### config.mk
export PLATFORM = ihp-sg13g2
export DESIGN_NAME = cache_arbiter
export DESIGN_NICKNAME = d
export VERILOG_FILES = /design/src/rtl/cache_arbiter.sv
export SDC_FILE = /design/constraint.sdc
export NUM_CORES = 1
export LEC_CHECK = 0
export ABC_AREA = 1
export BUFFER_PORTS_ARGS = -buffer_cell sg13g2_buf_2
export CORE_AREA = 22 22 216 219
export CTS_CLUSTER_DIAMETER = 30
export DETAILED_ROUTE_END_ITERATION = 8
export DIE_AREA = 0 0 238 241
export GPL_TIMING_DRIVEN = 0
export PLACE_DENSITY = 0.51
export SYNTH_ARGS = -nofsm -noshare
export SYNTH_HDL_FRONTEND = slang
export SYNTH_SLANG_ARGS = --single-unit
### constraint.sdc
create_clock -name clk -period 0.8 [get_ports clk]
set_input_delay 0.08 -clock clk [delete_from_list [all_inputs] [get_ports clk]]
set_output_delay 0.08 -clock clk [all_outputs]
set_load 0.01 [all_outputs]
### src/rtl/cache_arbiter.sv
// cache_arbiter
// Shares the single physical-memory port between the I-cache and the D-cache.
// Whole-line requests are serialized onto one memory interface. When both caches
// request in the same cycle, the grant alternates round-robin.
//
// Ports:
//   clk, reset                  clock and synchronous active-high reset
//   icache_pmem_read/address    I-cache line read request (held until resp)
//   icache_pmem_rdata/resp      line and completion pulse back to the I-cache
//   dcache_pmem_read/write      D-cache fill / write-back request (write wins if both)
//   dcache_pmem_address/wdata   D-cache request address and write-back line
//   dcache_pmem_rdata/resp      line and completion pulse back to the D-cache
//   pmem_read/write/address     memory strobes and line-aligned address
//   pmem_wdata                  write-back line (zero unless serving the D-cache)
//   pmem_rdata/resp             memory read data and completion pulse
//   arb_busy                    high while a transaction is being served
module cache_arbiter #(
    parameter int unsigned ADDR_WIDTH  = 16,
    parameter int unsigned LINE_WIDTH  = 128,
    parameter int unsigned OFFSET_BITS = 4
) (
    input  logic                  clk,
    input  logic                  reset,

    input  logic                  icache_pmem_read,
    input  logic [ADDR_WIDTH-1:0] icache_pmem_address,
    output logic [LINE_WIDTH-1:0] icache_pmem_rdata,
    output logic                  icache_pmem_resp,

    input  logic                  dcache_pmem_read,
    input  logic                  dcache_pmem_write,
    input  logic [ADDR_WIDTH-1:0] dcache_pmem_address,
    input  logic [LINE_WIDTH-1:0] dcache_pmem_wdata,
    output logic [LINE_WIDTH-1:0] dcache_pmem_rdata,
    output logic                  dcache_pmem_resp,

    output logic                  pmem_read,
    output logic                  pmem_write,
    output logic [ADDR_WIDTH-1:0] pmem_address,
    output logic [LINE_WIDTH-1:0] pmem_wdata,
    input  logic [LINE_WIDTH-1:0] pmem_rdata,
    input  logic                  pmem_resp,

    output logic                  arb_busy
);

    typedef enum logic [1:0] {StIdle, StServeI, StServeD} state_e;
    typedef enum logic {GrantI, GrantD} grant_e;

    // Clears the word offset and byte select so memory always sees a line address.
    localparam logic [ADDR_WIDTH-1:0] LineMask =
        {{(ADDR_WIDTH-OFFSET_BITS){1'b1}}, {OFFSET_BITS{1'b0}}};

    state_e state_q, state_d;
    grant_e last_grant_q, last_grant_d;

    logic i_req;
    logic d_req;

    assign i_req = icache_pmem_read;
    assign d_req = dcache_pmem_read | dcache_pmem_write;

    // Read data goes to both caches unconditionally; only the resp qualifies it.
    assign icache_pmem_rdata = pmem_rdata;
    assign dcache_pmem_rdata = pmem_rdata;

    always_ff @(posedge clk) begin
        if (reset) begin
            state_q      <= StIdle;
            last_grant_q <= GrantI;
        end else begin
            state_q      <= state_d;
            last_grant_q <= last_grant_d;
        end
    end

    always_comb begin
        state_d          = state_q;
        last_grant_d     = last_grant_q;
        pmem_read        = 1'b0;
        pmem_write       = 1'b0;
        pmem_address     = '0;
        pmem_wdata       = '0;
        icache_pmem_resp = 1'b0;
        dcache_pmem_resp = 1'b0;
        arb_busy         = 1'b0;

        case (state_q)
            StIdle: begin
                // A pmem_resp seen here belongs to no one and is dropped.
                if (i_req && d_req) begin
                    if (last_grant_q == GrantI) begin
                        state_d      = StServeD;
                        last_grant_d = GrantD;
                    end else begin
                        state_d      = StServeI;
                        last_grant_d = GrantI;
                    end
                end else if (i_req) begin
                    state_d      = StServeI;
                    last_grant_d = GrantI;
                end else if (d_req) begin
                    state_d      = StServeD;
                    last_grant_d = GrantD;
                end
            end

            StServeI: begin
                arb_busy         = 1'b1;
                // Strobe follows the live input even if the requester drops early.
                pmem_read        = icache_pmem_read;
                pmem_address     = icache_pmem_address & LineMask;
                icache_pmem_resp = pmem_resp;
                if (pmem_resp) begin
                    state_d = StIdle;
                end
            end

            StServeD: begin
                arb_busy         = 1'b1;
                // Read and write together is treated as a write-back.
                pmem_write       = dcache_pmem_write;
                pmem_read        = dcache_pmem_read & ~dcache_pmem_write;
                pmem_address     = dcache_pmem_address & LineMask;
                pmem_wdata       = dcache_pmem_wdata;
                dcache_pmem_resp = pmem_resp;
                if (pmem_resp) begin
                    state_d = StIdle;
                end
            end

            default: begin
                state_d = StIdle;
            end
        endcase
    end

endmodule
== After elaboration in Yosys (flattened, before gate mapping) ==
Cells that the tools add are included.
Operators by class
  equal/unequal tests: 4
  mux-type cells: 17
  bitwise gates (word level): 3
  reductions and logical operators: 6
Operators with widths (count)
  two-way mux 128 bit: 1
  case mux 16 bit (2 select lines): 1
  two-way mux 2 bit: 5
  two-way mux 1 bit: 8
  != test 4 bit (second input constant): 1
  case mux 2 bit (2 select lines): 1
  AND reduction 2 bit: 2
  nonzero test 3 bit: 1
  == test 2 x 1 -> 1 bit (second input constant): 1
  == test 2 bit (second input constant): 1
  zero test 2 bit: 1
  != test 2 x 1 -> 1 bit (second input constant): 1
  case mux 1 bit (2 select lines): 1
  OR reduction 2 bit: 1
  bitwise AND 1 bit: 1
  logical AND 1 bit: 1
  NOT 1 bit: 1
  bitwise OR 1 bit: 1
Storage, ports and cells
  register bits after elaboration: 3
  input port bits: 294
  output and inout bits: 405
  word-level logic and storage cells: 32

== Depth between registers and ports, before layout ==
Gate-level depths: netlist (run 1).
  depth in word-level cells: 5
  gate-level depth with buffers: 6
  gate-level depth less buffers: 6

== Worst setup path after synthesis (run 1) ==
Ideal clock, no wire load.
  path type: flip-flop to output port
  start: register state_q[0]
  end: output pmem_address[10]
  arrival: 606 ps
  data required time: 720 ps
  path slack: 114 ps
  stages on the path, launching flop included: 6
  buffers on the path: 1
  path through: dfrbpq_1 > inv_1 > nor2_1 > buf_8 > nand2_1 > o21ai_1
On the way
  word-level cells in the longest chain between the ends: 2
  elaborated cells on any way between the ends: 3
  those cells by class: eq/ne (2); mux (1)
Ends and longest elaborated chain
  start: declaration: line 54  | state_e state_q, state_d;
  start signal: assignment: line 69  | state_q <= StIdle;
  start signal: assignment: line 72  | state_q <= state_d;
  == test 2 bit / == test 2 x 1 -> 1 bit (equally long branches): line 88  | case (state_q)
  case mux 16 bit (2 select lines) *: line 88
  end: declaration: line 39  | output logic [ADDR_WIDTH-1:0] pmem_address,
Every way passes the cells marked *; elsewhere a longest branch is shown, timed or not.

== Worst setup path after layout (run 1) ==
  start: register state_q[1]
  end: output pmem_wdata[64]
On the way
  word-level cells in the longest chain between the ends: 2
Ends and longest elaborated chain
  == test 2 bit: line 88
  two-way mux 128 bit: line 88
  end: declaration: line 40  | output logic [LINE_WIDTH-1:0] pmem_wdata,
Every way passes these cells.

==> results of run 1 <==
## synthesized netlist by cell type
cell / instances
a21oi_1: 2
buf_1: 260
buf_2: 7
buf_8: 9
dfrbpq_1: 3
inv_1: 20
inv_2: 1
nand2_1: 19
nand3_1: 1
nor2_1: 6
nor2_2: 3
nor2b_1: 64
nor2b_2: 67
o21ai_1: 14
tiehi: 1
tielo: 1
## metal layers
layer | wire length (um) | vias to the layer above
Metal5 | 0 | -
Metal4 | 148 | 0
Metal3 | 16700 | 23
Metal2 | 19200 | 2075
Metal1 | - | 2374
## power by group through the flow
| stage | logic (mW) | registers [mW] | clock network [mW] |
|---|---|---|---|
| after CTS | 3.41 | 0.235 | 0.358 |
| after detailed placement | 2.78 | 0.234 | 0 |
| after floorplan | 1.28 | 0.233 | 0 |
| final | 3.87 | 0.235 | 0.354 |
| after global routing | 4.09 | 0.236 | 0.370 |
| after global placement | 2.73 | 0.234 | 0 |
## cell families after synthesis
kind of cell    after synthesis  synth area share
buf+inv                     297             0.537
flops                         3            0.0347
simple gates                160             0.390
compound gates               16            0.0342
other cells                   2           0.00342
## repair_timing
item	in CTS	in global routing
hold buffers	0	0
endpoints found under the setup margin	146	148
gates resized for setup	99	68
setup buffers	19	12
pin swaps	8	11
## state kept, by name, indices dropped and copies added (netlist names)
register and flops:
last_grant_q 1, state_q 2
## metrics by stage
step | util | power (mW) | worst slack [ns] | setup TNS (ns) | instances
floorplan | - | 1.52 | 0.114 | 0 | 483
global placement | 0.250 | 2.96 | -0.260 | -10.39 | 1041
detailed placement | 0.253 | 3.02 | -0.646 | -49.49 | 1057
CTS | 0.281 | 4.00 | -0.275 | -30.98 | 1079
global route | 0.300 | 4.69 | -0.316 | -38.93 | 1087
finish | 0.300 | 4.46 | -0.251 | -29.63 | 1087
## critical path: stages (launching register included)
cell,delay (ns)
dfrbpq_2,0.19
inv_2,0.03
nor2_2,0.07
inv_4,0.07
buf_8,0.09
buf_8,0.08
buf_16,0.07
buf_16,0.07
nor2b_2,0.07
buf_2,0.10
## path summary, 6_finish.rpt
| check | start | to | slack [ns] | cells after the start |
|---|---|---|---|---|
| min | reset | state_q[0] | 0.1 | 2 |
| min reg2reg | last_grant_q | last_grant_q | 0.31 | 2 |
| max reg2reg | state_q[1] | state_q[0] | 0.04 | 5 |
| max | state_q[1] | pmem_wdata[64] | -0.25 | 9 |
## area by class of cell
cell class | count | area (um2)
buffer | 273 | 2390
clock buffer | 3 | 70.8
clock inverter | 1 | 5.44
fill | 2588 | 26200
inverter | 21 | 134
multi-input combinational | 176 | 1910
sequential | 3 | 149
tie | 7 | 50.8
timing repair buffer | 603 | 6520
## cell usage in the layout (no fill, tap or decap), types with 3 or more instances in the layout
| cell type | count |
|---|---|
| buf_2 | 554 |
| nor2b_2 | 92 |
| nor2b_1 | 39 |
| tiehi | 3 |
| buf_16 | 32 |
| inv_1 | 19 |
| buf_1 | 269 |
| buf_8 | 22 |
| tielo | 4 |
| o21ai_1 | 14 |
| nor2_1 | 4 |
| nor2_2 | 5 |
| nand2_1 | 16 |
| nand2_2 | 3 |
==> reports/results.tsv, run 1 <==
stage	metric	value	unit
status	status	complete, but fails checks	
status	violations	negative setup slack	
die	die_h	241	um
clock_tree	cts_tree	built	
final_layout	design_area	11200	um2
placed_design	dpl.hpwl	33600	um
clock_tree	clockBufferDepth	2	
pwr	pwr-share-clk	0.080	
global_routing	overflow	0	
synthesis	syn_inst	478	
global_routing	use_metal2	0.180	
sta	period_needed	1.05	ns
critical_path	required	0.72	ns
pwr	powerDensity	397	nW/um2
sta	worst_pin_slew	0.157	ns
die	die_x	238	um
global_routing	grt_max_degree	9	
route	firstDrtPassIters	4	
final_layout	drive_above_1_share	0.657	
die	start_util	0.113	
critical_path	path_class	reg -> out	
route	drt-total-wl	36100	um
synthesis	ys_warn_count	1	
pwr	ir_worst_vdd	8.15	mV
synthesis	synth_top_area_frac	0.445	
synthesis	yosys.area.top_type	buf_1	
sta	setup_viol	145	
clock_tree	clock_latency	0.12	ns
synthesis	ys_top_cells_by_area	buf_1, nor2b_2, nor2b_1	
global_routing	grt_pass1_vias	4546	
global_routing	use_metal4	0	
sta	drv_fanout	0	
placed_design	placed_area	9450	um2
pwr	seq_power_share	0.053	
route	vias	4472	
pwr	p_leak	1750	nW
critical_path	critPathMaxFanout	8	
pwr	p_sw	1.60	mW
sta	rsz0062_at_grt	yes	
critical_path	crit_arrival	0.97	ns
global_routing	antenna_found_initial	0	
critical_path	cp-end-kind	output port	
route	route.detailed.drc	0	
die	core-area	37400	um2
synthesis	ys_seq_elements	3	
die	taps	0	
pwr	p_int	2.86	mW
pwr	p_sw_frac	0.358	
die	die_area	57400	um2
final_layout	antenna_cells	0	
clock_tree	cts_htree_levels	1	
sta	maxSlewHeadroom	0.937	
sta	post-route-period-util	1.31	
global_routing	use_metal3	0.131	
route	detail_route.wl_per_cell	33.2	um
synthesis	synth_area	4240	um2
critical_path	start_kind	flop	
sta	fin_skew	0.00216	ns
clock_tree	clock_sinks	3	
global_routing	grt_pass1_wl	46400	um
sta	whs	0.0982	ns
synthesis	syn_area_per_cell	8.87	um2
final_layout	nets	1382	
sta	setup_slack	-0.251	ns
clock_tree	cts_inserted_buffers	3	
clock_tree	root_buffer	buf_8	
global_routing	grt_usage	0.0763	
sta	slew_violations	0	
job	cap_violations	0	
hold_path	hold_class	in -> reg	
synthesis	yosysUniqueCellTypes	16	
placed_design	portBuffers	558	
clock_tree	clk_pin_slew	0.02	ns
pwr	combPwrFrac	0.868	
sta	hold_viol	0	
placed_design	gp_congestion	0.675	
synthesis	synth_seq_area_share	0.0347	
route	avgViaCountPerCell	4.11	
global_routing	grt_most_used_layer	Metal2	
die	io_pins	699	
sta	max_freq	951	MHz
final_layout	area_growth	165	%
die	num_rows	51	
route	drt_iter0_markers	159	
route	ant_nets	0	
(Power assumes the default switching activity.)
==> run 2: changes to the inputs <==
- PLACE_DENSITY: 0.51 -> unset
- PLACE_DENSITY_LB_ADDON: unset -> 0.2
==> run 2 against run 1 <==
The run still ends with negative setup slack unresolved. Sequential share of layout area increased by 0.15 points. Sequential power about the same. Core utilization decreased by 2.8 points. Highest routed layer unchanged. Largest cell class unchanged. Critical path depth unchanged. Non-clock buffer count decreased by 15.
==> reports/results.tsv, run 2 (synthesis gave the netlist of run 1 again) <==
stage	metric	value	unit
final_layout	final_util	0.272	
hold_path	min_path_cells	2	
sta	max_freq	971	MHz
pwr	powerDensity	364	nW/um2
sta	setup_viol	146	
final_layout	area_growth	140	%
sta	fin_tns_setup	-25.55	ns
route	route.detailed.drc	0	
sta	period_needed	1.03	ns
route	ant_nets	0	
die	core-area	37400	um2
clock_tree	clock_sinks	3	
route	firstDrtPassIters	4	
sta	setup_slack	-0.230	ns
global_routing	grt_pass1_vias	4418	
sta	post-route-period-util	1.29	
clock_tree	clock_latency	0.12	ns
critical_path	required	0.72	ns
clock_tree	cts_inserted_buffers	3	
clock_tree	hold_buffers	0	
pwr	finalPower	3.71	mW
critical_path	critPathMaxFanout	8	
route	drt_iter0_markers	92	
clock_tree	clk_pin_slew	0.02	ns
hold_path	hold_class	in -> reg	
sta	drv_fanout	0	
placed_design	portBuffers	558	
route	avgViaCountPerCell	3.93	
sta	slew_violations	0	
pwr	p_leak	1770	nW
final_layout	largestRegisters	state_q: 2 flops, last_grant_q: 1 flops	
global_routing	grt_pass1_wl	43700	um
final_layout	antenna_cells	0	
pwr	ir_worst_vdd	5.73	mV
die	die_x	238	um
critical_path	path_class	reg -> out	
final_layout	regMostFlops	state_q	
global_routing	antenna_found_initial	0	
sta	rsz0062_at_grt	yes	
clock_tree	clockBufferDepth	2	
die	taps	0	
final_layout	final_common_cell	buf_2	
sta	fin_skew	0.000220	ns
global_routing	overflow	0	
final_layout	multi_input_area	1820	um2
route	vias	4217	
final_layout	largest_reg_flops	2	
die	io_pins	699	
clock_tree	root_buffer	buf_8	
critical_path	r2r_start	state_q[1]	
status	violations	negative setup slack	
global_routing	grt_max_degree	9	
sta	whs	0.101	ns
critical_path	startpoint	state_q[1]	
final_layout	drive_above_1_share	0.632	
job	cap_violations	0	
status	status	complete, but fails checks	
clock_tree	cts_tree	built	
placed_design	gp_congestion	0.653	
sta	maxSlewHeadroom	0.932	
die	start_util	0.113	
critical_path	cp-end-kind	output port	
final_layout	seq_area	151	um2
placed_design	dpl.hpwl	32100	um
final_layout	layout_common_cells	buf_2, buf_1, nor2b_2, nor2b_1, inv_1	
die	die_h	241	um
die	die_area	57400	um2
sta	worst_pin_slew	0.172	ns
route	drt-total-wl	34000	um
die	num_rows	51	
route	detail_route.wl_per_cell	31.7	um
critical_path	crit_path_end	pmem_wdata[60]	
final_layout	nFillCells	2726	
critical_path	crit_arrival	0.95	ns
critical_path	worstReg2RegEnd	state_q[0]	
sta	hold_viol	0	
critical_path	ff2ff_path_depth	8	
critical_path	reg2reg_setup_slack	-0.08	ns
global_routing	grt_usage	0.0719	
final_layout	nets	1367	
clock_tree	cts_htree_levels	1	
critical_path	start_kind	flop	
## run 2: cell count changes in the layout (fill, tap and decap cells not counted), moves of 4 or more
cell and delta:
nor2b_2 -25, nor2b_1 +25, buf_8 -6, buf_16 -21, buf_2 +11, buf_4 +4
## run 2: worst max-delay path: stages, from the launching register on
cell      delay (ns)
dfrbpq_2        0.18
inv_2           0.03
nor2_2          0.08
inv_4           0.05
buf_16          0.08
buf_16          0.08
buf_16          0.07
buf_16          0.07
nor2b_2         0.08
buf_8           0.09
## run 2: worst min path at each step
stage / from / endpoint / slack (ns)
3_3_place_gp: reset / state_q[0] / 0.22
6_report: reset / state_q[0] / 0.10
4_1_cts: reset / state_q[0] / 0.1
5_1_grt: reset / state_q[0] / 0.11
2_1_floorplan: reset / last_grant_q / 0.13
3_5_place_dp: reset / state_q[0] / 0.22
## run 2: cell type report
cell class / count / area share
Sequential cell: 3 / 0.0148
Inverter: 21 / 0.0125
Tie cell: 7 / 0.00499
Clock buffer: 3 / 0.00696
Buffer: 275 / 0.216
Multi-Input combinational cell: 176 / 0.179
Timing Repair Buffer: 586 / 0.565
Clock inverter: 1 / 0.000535
## run 2: power by group
group / internal, mW / total (mW) / switching (mW)
logic: 1.77 / 3.12 / 1.35
registers: 0.229 / 0.236 / 0.00640
clock network: 0.278 / 0.348 / 0.0691
total: 2.28 / 3.71 / 1.43
## run 2: timing repair
action / CTS / global route
setup endpoints to repair: 146 / 147
setup buffers: 10 / 3
pin swaps: 4 / 4
hold endpoints to repair: 0 / 0
cloned: 0 / 0
gates resized for setup: 63 / 13
## run 2: stage by stage
stage	std cells	cell area (um2)	setup WS, ns
global route	1072	10200	-0.310
detailed placement	1057	9450	-0.702
finish	1072	10200	-0.230
CTS	1070	10100	-0.281
floorplan	483	4280	0.114
global placement	1041	9340	-0.175
## run 2: per-layer routing
layer | global-route usage | part of all wire | wire length [um]
Metal2 | 0.171 | 0.54 | 18400
Metal4 | 0 | 0.0021 | 72
Metal3 | 0.122 | 0.46 | 15600
Metal5 | 0 | 0 | 0
